===== config.mk =====
export PLATFORM = ihp-sg13g2
export DESIGN_NAME = dmem_arbiter
export DESIGN_NICKNAME = d
export VERILOG_FILES = /design/src/rtl/dmem_pkg.sv /design/src/rtl/rr_picker.sv /design/src/rtl/dmem_arbiter.sv
export SDC_FILE = /design/constraint.sdc
export NUM_CORES = 1
export LEC_CHECK = 0
export BUFFER_PORTS_ARGS = -buffer_cell sg13g2_buf_4
export CELL_PAD_IN_SITES_DETAIL_PLACEMENT = 2
export CELL_PAD_IN_SITES_GLOBAL_PLACEMENT = 2
export CORE_MARGIN = 17
export CORE_UTILIZATION = 31
export DETAILED_ROUTE_END_ITERATION = 16
export PLACE_DENSITY_LB_ADDON = 0.3
export RECOVER_POWER = 100
export SLEW_MARGIN = 20
export SYNTH_ARGS = -nofsm -noshare
export SYNTH_HDL_FRONTEND = slang
export SYNTH_HIERARCHICAL = 1
export SYNTH_SLANG_ARGS = --single-unit

===== constraint.sdc =====
create_clock -name clk -period 1.4 [get_ports clk]
set_input_delay 0.14 -clock clk [delete_from_list [all_inputs] [get_ports clk]]
set_output_delay 0.14 -clock clk [all_outputs]
set_load 0.005 [all_outputs]

===== src/rtl/dmem_pkg.sv =====
// rtl/dmem_pkg.sv - shared types, access-size codes and alignment screen for the data-memory arbiter
package dmem_pkg;

  typedef enum logic [1:0] {
    IDLE   = 2'd0,
    ACCESS = 2'd1,
    RESP   = 2'd2
  } arb_state_t;

  localparam logic [2:0] MASK_B  = 3'b000;
  localparam logic [2:0] MASK_H  = 3'b001;
  localparam logic [2:0] MASK_W  = 3'b010;
  localparam logic [2:0] MASK_BU = 3'b100;
  localparam logic [2:0] MASK_HU = 3'b101;

  // Codes 011/110/111 have no defined size and are reported like a misalignment.
  function automatic logic is_misaligned(input logic [2:0] mask, input logic [1:0] addr_lo);
    case (mask)
      MASK_B, MASK_BU: return 1'b0;
      MASK_H, MASK_HU: return addr_lo[0];
      MASK_W:          return addr_lo != 2'b00;
      default:         return 1'b1;
    endcase
  endfunction

endpackage


===== src/rtl/rr_picker.sv =====
// rtl/rr_picker.sv - round-robin pick of the first valid requester at or after the pointer
module rr_picker #(
  parameter int NUM_REQ = 2,
  parameter int IDX_W   = 1
) (
  input  logic [NUM_REQ-1:0] valid,
  input  logic [IDX_W-1:0]   ptr,
  output logic [NUM_REQ-1:0] grant,
  output logic [IDX_W-1:0]   idx,
  output logic               hit
);

  int cand;

  always_comb begin
    grant = '0;
    idx   = '0;
    hit   = 1'b0;
    cand  = 0;
    for (int k = 0; k < NUM_REQ; k++) begin
      cand = int'(ptr) + k;
      if (cand >= NUM_REQ) cand = cand - NUM_REQ;
      if (!hit && valid[cand]) begin
        hit         = 1'b1;
        grant[cand] = 1'b1;
        idx         = IDX_W'(cand);
      end
    end
  end

endmodule


===== src/rtl/dmem_arbiter.sv =====
// rtl/dmem_arbiter.sv - round-robin arbiter sharing one data memory port among core load/store stages
module dmem_arbiter
  import dmem_pkg::*;
#(
  parameter int NUM_REQ = 2,
  parameter int ADDR_W  = 32,
  parameter int DATA_W  = 32
) (
  input  logic                      clk,
  input  logic                      reset,
  input  logic [NUM_REQ-1:0]        req_valid,
  output logic [NUM_REQ-1:0]        req_ready,
  input  logic [NUM_REQ-1:0]        req_we,
  input  logic [NUM_REQ*ADDR_W-1:0] req_addr,
  input  logic [NUM_REQ*DATA_W-1:0] req_wdata,
  input  logic [NUM_REQ*3-1:0]      req_mask,
  output logic [NUM_REQ-1:0]        resp_valid,
  output logic [DATA_W-1:0]         resp_rdata,
  output logic                      resp_err,
  output logic [ADDR_W-1:0]         mem_addr,
  output logic [DATA_W-1:0]         mem_wdata,
  output logic [2:0]                mem_mask,
  output logic                      mem_wr_en,
  output logic                      mem_rd_en,
  input  logic [DATA_W-1:0]         mem_rdata
);

  localparam int IDX_W = (NUM_REQ > 1) ? $clog2(NUM_REQ) : 1;

  arb_state_t         state_q, state_d;
  logic [NUM_REQ-1:0] grant;
  logic [IDX_W-1:0]   win_idx;
  logic               any_valid;

  logic [IDX_W-1:0]   rr_ptr;
  logic [IDX_W-1:0]   cap_id;
  logic               cap_we;
  logic [ADDR_W-1:0]  cap_addr;
  logic [DATA_W-1:0]  cap_wdata;
  logic [2:0]         cap_mask;
  logic               cap_mis;
  logic [DATA_W-1:0]  rdata_q;
  logic               err_q;
  logic               in_idle, in_access, in_resp;

  rr_picker #(
    .NUM_REQ(NUM_REQ),
    .IDX_W  (IDX_W)
  ) u_picker (
    .valid(req_valid),
    .ptr  (rr_ptr),
    .grant(grant),
    .idx  (win_idx),
    .hit  (any_valid)
  );

  assign cap_mis = is_misaligned(cap_mask, cap_addr[1:0]);

  always_ff @(posedge clk) begin
    if (!reset) state_q <= IDLE;
    else        state_q <= state_d;
  end

  always_comb begin
    state_d = state_q;
    case (state_q)
      IDLE:    if (any_valid) state_d = ACCESS;
      ACCESS:  state_d = RESP;
      RESP:    state_d = IDLE;
      default: state_d = IDLE;
    endcase
  end

  always_ff @(posedge clk) begin
    if (!reset) begin
      rr_ptr    <= '0;
      cap_id    <= '0;
      cap_we    <= 1'b0;
      cap_addr  <= '0;
      cap_wdata <= '0;
      cap_mask  <= '0;
      rdata_q   <= '0;
      err_q     <= 1'b0;
    end else begin
      case (state_q)
        IDLE: if (any_valid) begin
          cap_id    <= win_idx;
          cap_we    <= req_we[win_idx];
          cap_addr  <= req_addr[int'(win_idx)*ADDR_W +: ADDR_W];
          cap_wdata <= req_wdata[int'(win_idx)*DATA_W +: DATA_W];
          cap_mask  <= req_mask[int'(win_idx)*3 +: 3];
        end
        ACCESS: begin
          err_q   <= cap_mis;
          rdata_q <= (!cap_we && !cap_mis) ? mem_rdata : '0;
        end
        RESP: rr_ptr <= (cap_id == IDX_W'(NUM_REQ-1)) ? '0 : cap_id + IDX_W'(1);
        default: ;
      endcase
    end
  end

  // Outputs are gated by reset so an abort during ACCESS never reaches memory.
  assign in_idle   = reset && (state_q == IDLE);
  assign in_access = reset && (state_q == ACCESS);
  assign in_resp   = reset && (state_q == RESP);

  assign req_ready  = in_idle ? grant : '0;

  assign mem_addr   = in_access ? cap_addr  : '0;
  assign mem_wdata  = in_access ? cap_wdata : '0;
  assign mem_mask   = in_access ? cap_mask  : '0;
  assign mem_wr_en  = in_access &  cap_we & ~cap_mis;
  assign mem_rd_en  = in_access & ~cap_we & ~cap_mis;

  assign resp_valid = in_resp ? (NUM_REQ'(1) << cap_id) : '0;
  assign resp_rdata = in_resp ? rdata_q : '0;
  assign resp_err   = in_resp & err_q;

endmodule


==> flow_summary_export.csv, run 1 <==
group,metric,value,unit
cts,htreeDepth,4,
sta,hold_viol,0,
cells_and_area,area_growth,55.3,%
min_path,holdCritStartpoint,"reset",
setup_path,cp-start-kind,"register",
detailed_routing,route.metal3.wl,15.8,mm
cts,clock_path_buffers,2,
sta,setup_violations,0,
cells_and_area,final_cell_mix,"288 x buf_4, 138 x nor3_1, 105 x and2_1, 105 x tiehi, 103 x dfrbpq_1",
cts,cts_tree,"built",
setup_path,worstReg2RegStart,"rr_ptr",
detailed_routing,metal2Wirelength,19.4,mm
cells_and_area,diodes,0,
pwr,p_leak,1220,nW
pwr,switching_share,19.1,%
grt,grt_overflow_total,0,
synthesis,yosys_warnings,4,
synthesis,synthFlopType,"dfrbpq_1",
cells_and_area,drive_gt1_share,31.6,%
place,place_congestion,0.585,
detailed_routing,dr.pass1.iters,4,
detailed_routing,via_per_inst,5.29,
detailed_routing,num_vias,6083,
setup_path,worstSetupPathType,"reg2out",
cells_and_area,fillCellCount,2272,
pwr,p_int,6.86,mW
cells_and_area,multiInputGateArea,0.00527,mm2
sta,tightest_slew,0.220,ns
die,coreArea,0.0352,mm2
place,numPortBuffers,277,
min_path,holdPathEnd,"rr_ptr",
die,tapCellCount,0,
setup_path,end_kind,"output pin",
die,ioPinCount,278,
cells_and_area,layout_commonest_cell,"buf_4",
sta,fin_tns_setup,0,ns
sta,slew_violations,0,
detailed_routing,drc_errors,0,
pwr,clock_power_share,31.1,%
grt,antenna_found_initial,0,
setup_path,crit_fanout,7,
setup_path,worst-r2r-cell-count,7,
run_status,status,"finished, violations left",
sta,fmax,759,MHz
grt,grt_pass1_vias,7029,
run_status,violations,"fanout limit",
sta,min_period,1.32,ns
setup_path,reg2reg_slack,0.12,ns
die,die_area,0.0505,mm2
pwr,power.share.combinational,15.9,%
job,cap_viol_max_count,0,
cts,worstSkewPairLatency,0.30,ns
cells_and_area,final_nets,1317,
setup_path,required,1.26,ns
detailed_routing,ant_nets,0,
setup_path,reg2reg_to,"cap_wdata[3]",
die,num_rows,49,
sta,skew,0.00448,ns
cts,clock-root-buffer,"buf_8",
min_path,min_path_type,"in2reg",
die,die_x,225,um
synthesis,synth_seq_cells,105,
detailed_routing,drt-wirelength-per-cell,30.9,um
place,dp_hpwl,29.2,mm
die,start_util,32.1,%
cells_and_area,seqCellArea,0.00515,mm2
synthesis,avgSynthCellArea,16.5,um2
pwr,switching_power,1.62,mW
die,dieHeight,225,um
grt,grt_pass1_wl,52.6,mm
cts,clkTransAtPathRegs,0.03,ns
cts,cts_sinks,105,
min_path,whs_path_depth,2,
pwr,ir_worst_vdd,5.04,mV
synthesis,synth_cell_types,24,
synthesis,synthCells,685,
setup_path,arrival,1.18,ns
detailed_routing,wl_metal4,284,um
detailed_routing,totalWireLength,35.5,mm
pwr,seqPwrFrac,53.0,%
detailed_routing,drt_iter0_drc,238,
pwr,power_density,484,mW/mm2
grt,grt_use_total,9.16,%
sta,slew_headroom,91.2,%
synthesis,syn_area,0.0113,mm2
cells_and_area,fin_util,49.8,%
synthesis,ys_seq_area_share,45.6,%
cts,numCtsBuffers,17,
grt,grt_max_degree,17,
sta,drv_fanout,1,
sta,final.period_utilization,94.2,%
sta,holdWs,0.0243,ns
==> final cells by class <==
| class | instances | area share [%] |
|---|---|---|
| sequential | 105 | 29.4 |
| inverter | 6 | 0.228 |
| multi-input combinational | 496 | 30.1 |
| clock buffer | 17 | 4.27 |
| clock inverter | 7 | 0.217 |
| tie | 105 | 4.35 |
| timing repair buffer | 414 | 31.5 |
==> through the flow <==
step	power [mW]	setup slack [ns]	cells	area, um2
6_report	8.48	0.0819	1150	17500
5_1_grt	8.80	-0.00911	1150	17500
4_1_cts	8.52	0.00524	1143	17300
3_5_place_dp	5.82	0.161	1113	16300
3_3_place_gp	5.78	0.176	1112	16300
2_1_floorplan	5.19	0.403	789	12000
==> worst max-delay path by stage <==
stage / startpoint / slack [ns] / endpoint
2_1_floorplan: rr_ptr / 0.40 / cap_addr[10]
3_3_place_gp: req_valid[1] / 0.18 / cap_addr[10]
3_5_place_dp: req_valid[1] / 0.16 / cap_addr[7]
4_1_cts: state_q[0] / 0.005 / mem_wr_en
5_1_grt: state_q[1] / -0.009 / mem_addr[12]
6_report: state_q[1] / 0.08 / mem_addr[7]
==> kinds of logic after synthesis <==
kind of cell,Yosys count,share of synthesized area (%)
AOI/OAI and AO/OA,105,8.47
buffers and inverters,83,7.83
DFF,105,45.6
muxes,69,11.1
other,1,0.0643
and+or+nand+nor,322,27.0
==> power groups by stage <==
| stage | combinational, mW | sequential (mW) | clock, mW |
|---|---|---|---|
| after floorplan | 0.698 | 4.49 | 0 |
| after global placement | 1.26 | 4.52 | 0 |
| after detailed placement | 1.29 | 4.53 | 0 |
| after CTS | 1.31 | 4.50 | 2.71 |
| after global routing | 1.48 | 4.52 | 2.81 |
| final | 1.35 | 4.50 | 2.64 |
==> repair_timing <==
| action | CTS | global route |
|---|---|---|
| endpoints found under the hold margin | 3 | 0 |
| pin swaps | 2 | 4 |
| hold buffers | 3 | 0 |
| setup buffers | 4 | 7 |
| setup endpoints to repair | 80 | 59 |
| resized for setup | 18 | 25 |
==> critical path, cell delays in order (launching register included) <==
cell and delay (ns):
dfrbpq_2 0.19, nand3b_1 0.12, buf_2 0.11, inv_4 0.03
buf_8 0.08, buf_8 0.06, buf_4 0.10, and2_1 0.10
buf_4 0.09
==> Yosys cell counts (all sizes together) (2+ instances only) <==
cell	n	area [um2]
nor3	139	1260
and2	107	971
dfrbpq	105	5140
buf	77	844
a21oi	71	644
mux2	69	1250
nand3	33	299
nand3b	33	419
o21ai	33	299
inv	6	39.9
nor2	3	25.4
nand2b	2	18.1
or2	2	18.1
==> sequential cells by signal, indices dropped and copies added, names as in the netlist <==
name,cells
cap_mask,3
cap_wdata,32
err_q,1
state_q,2
rdata_q,32
rr_ptr,1
cap_id,1
cap_addr,32
cap_we,1
==> routing by layer <==
layer | up-vias | share of wire, % | global-route usage, %
Metal5 | - | 0 | 0
Metal4 | 0 | 0.80 | 0.112
Metal3 | 28 | 45 | 14.4
Metal2 | 2752 | 55 | 23.0
Metal1 | 3303 | - | -
Power figures use the tool's default switching activity.
==> run 2: changes to the inputs <==
--- a/config.mk
+++ b/config.mk
@@ -13,6 +13,7 @@
 export DETAILED_ROUTE_END_ITERATION = 16
 export PLACE_DENSITY_LB_ADDON = 0.3
 export RECOVER_POWER = 100
+export REMOVE_ABC_BUFFERS = 1
 export SLEW_MARGIN = 20
 export SYNTH_ARGS = -nofsm -noshare
 export SYNTH_HDL_FRONTEND = slang
==> flow_summary_export.csv, run 2 (same netlist as run 1, synthesis figures left out) <==
group,metric,value,unit
run_status,status,"finished, violations left",
run_status,violations,"fanout limit",
grt,grt_use_total,9.41,%
min_path,holdCritStartpoint,"mem_rdata[14]",
pwr,power_density,487,mW/mm2
min_path,holdPathEnd,"rdata_q[14]",
setup_path,reg2reg_to,"cap_addr[15]",
detailed_routing,dr.pass1.iters,4,
setup_path,startpoint,"rr_ptr",
place,dp_slack,0.119,ns
setup_path,reg2reg_slack,0.07,ns
sta,drv_fanout,1,
detailed_routing,drt_iter0_drc,245,
sta,setup_violations,0,
detailed_routing,num_vias,6191,
die,num_rows,49,
sta,slew_headroom,84.5,%
sta,min_period,1.33,ns
sta,skew,0.00414,ns
die,tapCellCount,0,
detailed_routing,ant_nets,0,
sta,grt_setup_unrepaired,"yes",
cts,cts_tree,"built",
cells_and_area,final_cell_mix,"277 x buf_4, 139 x nor3_1, 106 x and2_1",
cells_and_area,layout_commonest_cell,"buf_4",
detailed_routing,drt-wirelength-per-cell,31.3,um
pwr,p_leak,1230,nW
min_path,whs_path_depth,3,
cts,htreeDepth,4,
sta,slew_violations,0,
cells_and_area,final_cell_count_no_fill,1152,
die,start_util,32.1,%
die,die_x,225,um
setup_path,end_kind,"register",
cts,clock-root-buffer,"buf_8",
setup_path,arrival,1.51,ns
cells_and_area,fillCellCount,2254,
die,ioPinCount,278,
cells_and_area,diodes,0,
sta,hold_viol,0,
job,cap_viol_max_count,0,
cells_and_area,final_nets,1319,
cells_and_area,fin_util,49.3,%
detailed_routing,via_per_inst,5.37,
cells_and_area,drive_gt1_share,28.3,%
grt,grt_max_degree,17,
place,dp_hpwl,30.2,mm
grt,grt_pass1_wl,53.9,mm
grt,antenna_found_initial,0,
die,die_area,0.0505,mm2
place,place_congestion,0.596,
setup_path,crit_fanout,8,
grt,grt_overflow_total,0,
die,coreArea,0.0352,mm2
place,numPortBuffers,277,
place,place_inst,1116,
detailed_routing,drc_errors,0,
cts,clock_path_buffers,2,
cts,worstSkewPairLatency,0.30,ns
detailed_routing,totalWireLength,36.0,mm
setup_path,required,1.58,ns
sta,layout_setup_ws,0.0686,ns
setup_path,crit_slowest_cell,"buf_1",
sta,final.period_utilization,95.1,%
setup_path,cp-start-kind,"register",
die,dieHeight,225,um
sta,holdWs,0.0258,ns
cts,cts_sinks,105,
setup_path,crit_chain,"nand2b_1, and2_1, buf_8, buf_8, buf_1, mux2_1, nor3_1, nor3_1",
pwr,ir_worst_vdd,11.5,mV
setup_path,worstReg2RegStart,"rr_ptr",
cells_and_area,top_regs,"cap_addr x32, cap_wdata x32, rdata_q x32",
min_path,min_path_type,"in2reg",
cts,clkTransAtPathRegs,0.03,ns
grt,grt_pass1_vias,7247,
setup_path,worstSetupPathType,"reg2reg",
setup_path,cp_slowest_stage_delay,0.22,ns
cells_and_area,area_growth,53.7,%
sta,tightest_slew,0.389,ns
setup_path,worst-r2r-cell-count,8,
sta,fmax,751,MHz
cts,numCtsBuffers,17,
-- run 2: cell count changes in the layout (fill, tap and decap cells not counted), sizes merged --
cell,before,now
dlygate4sd2,0,1
buf,428,423
dlygate4sd3,3,9
-- run 2: worst max path at each step --
stage | endpoint | slack [ns] | depth (start not counted)
2_1_floorplan | cap_addr[0] | -0.54 | 5
3_3_place_gp | mem_addr[16] | 0.13 | 6
3_5_place_dp | mem_addr[16] | 0.12 | 6
4_1_cts | mem_addr[13] | 0.003 | 7
5_1_grt | mem_rd_en | -0.05 | 4
6_report | cap_addr[15] | 0.07 | 8
-- run 2: per-stage QoR --
| stage | cell area, um2 | power, mW | setup TNS [ns] |
|---|---|---|---|
| 6_report | 17300 | 8.45 | 0 |
| 4_1_cts | 17300 | 8.50 | 0 |
| 3_5_place_dp | 16300 | 5.81 | 0 |
| 3_3_place_gp | 16300 | 5.77 | 0 |
| 2_1_floorplan | 11200 | 5.11 | -45.74 |
| 5_1_grt | 17300 | 8.76 | -0.375 |
-- run 2: timing repair --
item                                    4_1_cts  5_1_grt
endpoints found under the hold margin         8        1
gates resized for setup                      20       16
pin swaps                                     1        1
endpoints found under the setup margin       98       92
setup buffers                                 2        1
hold buffers                                  8        1
-- run 2: layout make-up --
| cell class | count | area (um2) | share of cell area [%] |
|---|---|---|---|
| Inverter | 6 | 39.9 | 0.230 |
| Clock buffer | 17 | 749 | 4.32 |
| Timing Repair Buffer | 416 | 5350 | 30.9 |
| Clock inverter | 7 | 38.1 | 0.220 |
| Tie cell | 105 | 762 | 4.39 |
| Sequential cell | 105 | 5150 | 29.7 |
| Multi-Input combinational cell | 496 | 5260 | 30.3 |
-- run 2: power breakdown --
part,total [mW],switching (mW),internal [mW]
Clock,2.65,0.918,1.73
Sequential,4.49,0.0934,4.40
Combinational,1.31,0.614,0.693
Total,8.45,1.63,6.82
-- run 2: critical path, delay by kind of cell, from the launching register on --
kind / cells / cell delay, ns
multiplexers: 1 / 0.22
AND/OR/NAND/NOR: 4 / 0.38
flip-flops: 1 / 0.18
buffers and inverters: 3 / 0.42
-- run 2: metal layers --
layer	track usage (%)	vias to the layer above	routed length (um)
Metal5	0	-	0
Metal4	0	0	106
Metal3	15.6	31	16900
Metal2	22.8	2857	19100
Metal1	-	3303	-
==> run 3: changes to the inputs <==
--- a/config.mk
+++ b/config.mk
@@ -5,11 +5,13 @@
 export SDC_FILE = /design/constraint.sdc
 export NUM_CORES = 1
 export LEC_CHECK = 0
-export BUFFER_PORTS_ARGS = -buffer_cell sg13g2_buf_4
+export ABC_AREA = 1
+export BUFFER_PORTS_ARGS = -buffer_cell sg13g2_buf_2
 export CELL_PAD_IN_SITES_DETAIL_PLACEMENT = 2
 export CELL_PAD_IN_SITES_GLOBAL_PLACEMENT = 2
 export CORE_MARGIN = 17
 export CORE_UTILIZATION = 31
+export CTS_CLUSTER_SIZE = 5
 export DETAILED_ROUTE_END_ITERATION = 16
 export PLACE_DENSITY_LB_ADDON = 0.3
 export RECOVER_POWER = 100
==> flow_summary_export.csv, run 3 <==
group,metric,value,unit
cts,numCtsBuffers,17,
cts,clock-root-buffer,"buf_8",
detailed_routing,drc_errors,0,
place,numPortBuffers,277,
pwr,p_leak,1290,nW
cells_and_area,fillCellCount,2452,
setup_path,end_kind,"output pin",
grt,grt_pass1_wl,49.5,mm
die,ioPinCount,278,
sta,drv_fanout,1,
die,dieHeight,223,um
grt,grt_max_degree,17,
detailed_routing,via_per_inst,5.13,
detailed_routing,ant_nets,0,
sta,slew_headroom,90.9,%
synthesis,ys_seq_area_share,46.3,%
sta,min_period,1.29,ns
synthesis,yosys_warnings,4,
job,cap_viol_max_count,0,
cts,worstSkewPairLatency,0.30,ns
sta,grt_setup_unrepaired,"yes",
synthesis,yosys.cell_count.top_type,"nor2b_1",
synthesis,synth_top_area_share,46.3,%
synthesis,synth_seq_cells,105,
setup_path,worstSetupPathType,"reg2out",
cells_and_area,fin_util,43.0,%
cts,cts_sinks,105,
cells_and_area,layout_commonest_cell,"buf_2",
sta,final.period_utilization,92.4,%
cts,clkTransAtPathRegs,0.03,ns
die,coreArea,0.0349,mm2
cells_and_area,final_nets,1335,
sta,fin_tns_setup,0,ns
synthesis,ys_top_cells_by_count,"199 x nor2b_1, 146 x a21oi_1, 105 x dfrbpq_1",
detailed_routing,drt_iter0_drc,231,
synthesis,synth.area.top_cells,"dfrbpq_1 46%, nor2b_1 16%, a21oi_1 12%, o21ai_1 6.0%, buf_8 4.5%",
place,place_congestion,0.580,
cells_and_area,area_growth,35.0,%
die,die_area,0.0499,mm2
die,num_rows,49,
place,dp_hpwl,26.9,mm
detailed_routing,num_vias,5994,
grt,grt_overflow_total,0,
synthesis,avgSynthCellArea,15.6,um2
setup_path,required,1.26,ns
cells_and_area,final_cell_area,0.0150,mm2
pwr,power_density,554,mW/mm2
pwr,p_total,8.31,mW
grt,grt_pass1_vias,6864,
setup_path,crit_fanout,8,
grt,grt_use_total,8.65,%
detailed_routing,totalWireLength,32.2,mm
synthesis,synthFlopType,"dfrbpq_1",
sta,holdWs,0.0368,ns
sta,tightest_slew,0.227,ns
detailed_routing,drt-wirelength-per-cell,27.6,um
grt,antenna_found_initial,0,
place,placed_area,0.0144,mm2
synthesis,synthCells,713,
run_status,status,"finished, violations left",
cells_and_area,drive_gt1_share,23.7,%
synthesis,synth_cell_types,21,
synthesis,syn_area,0.0111,mm2
cts,htreeDepth,4,
synthesis,synth_largest_area_cell,"dfrbpq_1",
cts,cts_tree,"built",
cells_and_area,final_cell_mix,"215 x buf_2, 197 x nor2b_1, 168 x buf_1",
pwr,ir_worst_vdd,23.1,mV
run_status,violations,"fanout limit",
min_path,min_path_type,"in2reg",
die,die_x,223,um
cts,clock_path_buffers,2,
setup_path,cp-start-kind,"register",
sta,hold_viol,0,
sta,fmax,773,MHz
cells_and_area,diodes,0,
die,start_util,31.8,%
cells_and_area,top_regs,"cap_addr x32, cap_wdata x32, rdata_q x32",
sta,setup_violations,0,
sta,skew,0.00479,ns
detailed_routing,dr.pass1.iters,4,
sta,slew_violations,0,
die,tapCellCount,0,
setup_path,arrival,1.15,ns
## run 3: path summary, 6_finish.rpt
kind / slack (ns) / start / cells past startpoint / endpoint
setup reg to reg: 0.14 / state_q[1] / 7 / cap_mask[1]
setup / recovery: 0.11 / state_q[1] / 8 / mem_addr[30]
hold reg to reg: 0.30 / rdata_q[31] / 2 / rdata_q[31]
hold / removal: 0.04 / mem_rdata[0] / 3 / rdata_q[0]
## run 3: final cells by class
| cell class | instances | area [um2] | share of cell area [%] |
|---|---|---|---|
| tie | 105 | 762 | 5.08 |
| clock buffer | 17 | 749 | 4.99 |
| timing repair buffer | 395 | 3380 | 22.5 |
| inverter | 11 | 83.5 | 0.556 |
| multi-input combinational | 528 | 4850 | 32.3 |
| sequential | 105 | 5140 | 34.3 |
| clock inverter | 7 | 38.1 | 0.254 |
## run 3: critical path: stages (launching register included)
cell      delay (ns)
dfrbpq_1        0.21
inv_4           0.04
nand2_2         0.06
nor2_2          0.09
inv_4           0.06
buf_4           0.10
buf_4           0.10
nor2b_1         0.08
buf_1           0.11
## run 3: cell families after synthesis
kind of cell	Yosys count	share of synthesized area, %
AO/OA/AOI/OAI	244	21.1
buffers and inverters	79	9.99
flip-flops	105	46.3
AND/OR/NAND/NOR	284	22.6
other	1	0.0653
## run 3: metal layers
| layer | up-vias | routed length (um) | GRT usage, % |
|---|---|---|---|
| Metal1 | 3274 | - | - |
| Metal3 | 18 | 14700 | 14.1 |
| Metal4 | 0 | 172 | 0.0870 |
| Metal5 | - | 0 | 0 |
| Metal2 | 2702 | 17400 | 21.2 |
## run 3: metrics by stage
stage | std cells | worst slack, ns
finish | 1168 | 0.106
global route | 1168 | -0.00115
CTS | 1168 | 0.0159
detailed placement | 1141 | 0.147
global placement | 1140 | 0.222
floorplan | 749 | -1.03
## run 3: power by group
| part | switching, mW | internal (mW) |
|---|---|---|
| Sequential | 0.107 | 4.41 |
| Clock | 0.917 | 1.73 |
| Combinational | 0.596 | 0.549 |
| Total | 1.62 | 6.69 |
## run 3: what timing repair did
item	in CTS	in global routing
gates resized for setup	6	12
setup buffers	3	0
pin swaps	2	1
hold endpoints to repair	0	0
hold buffers	0	0
endpoints found under the setup margin	45	61
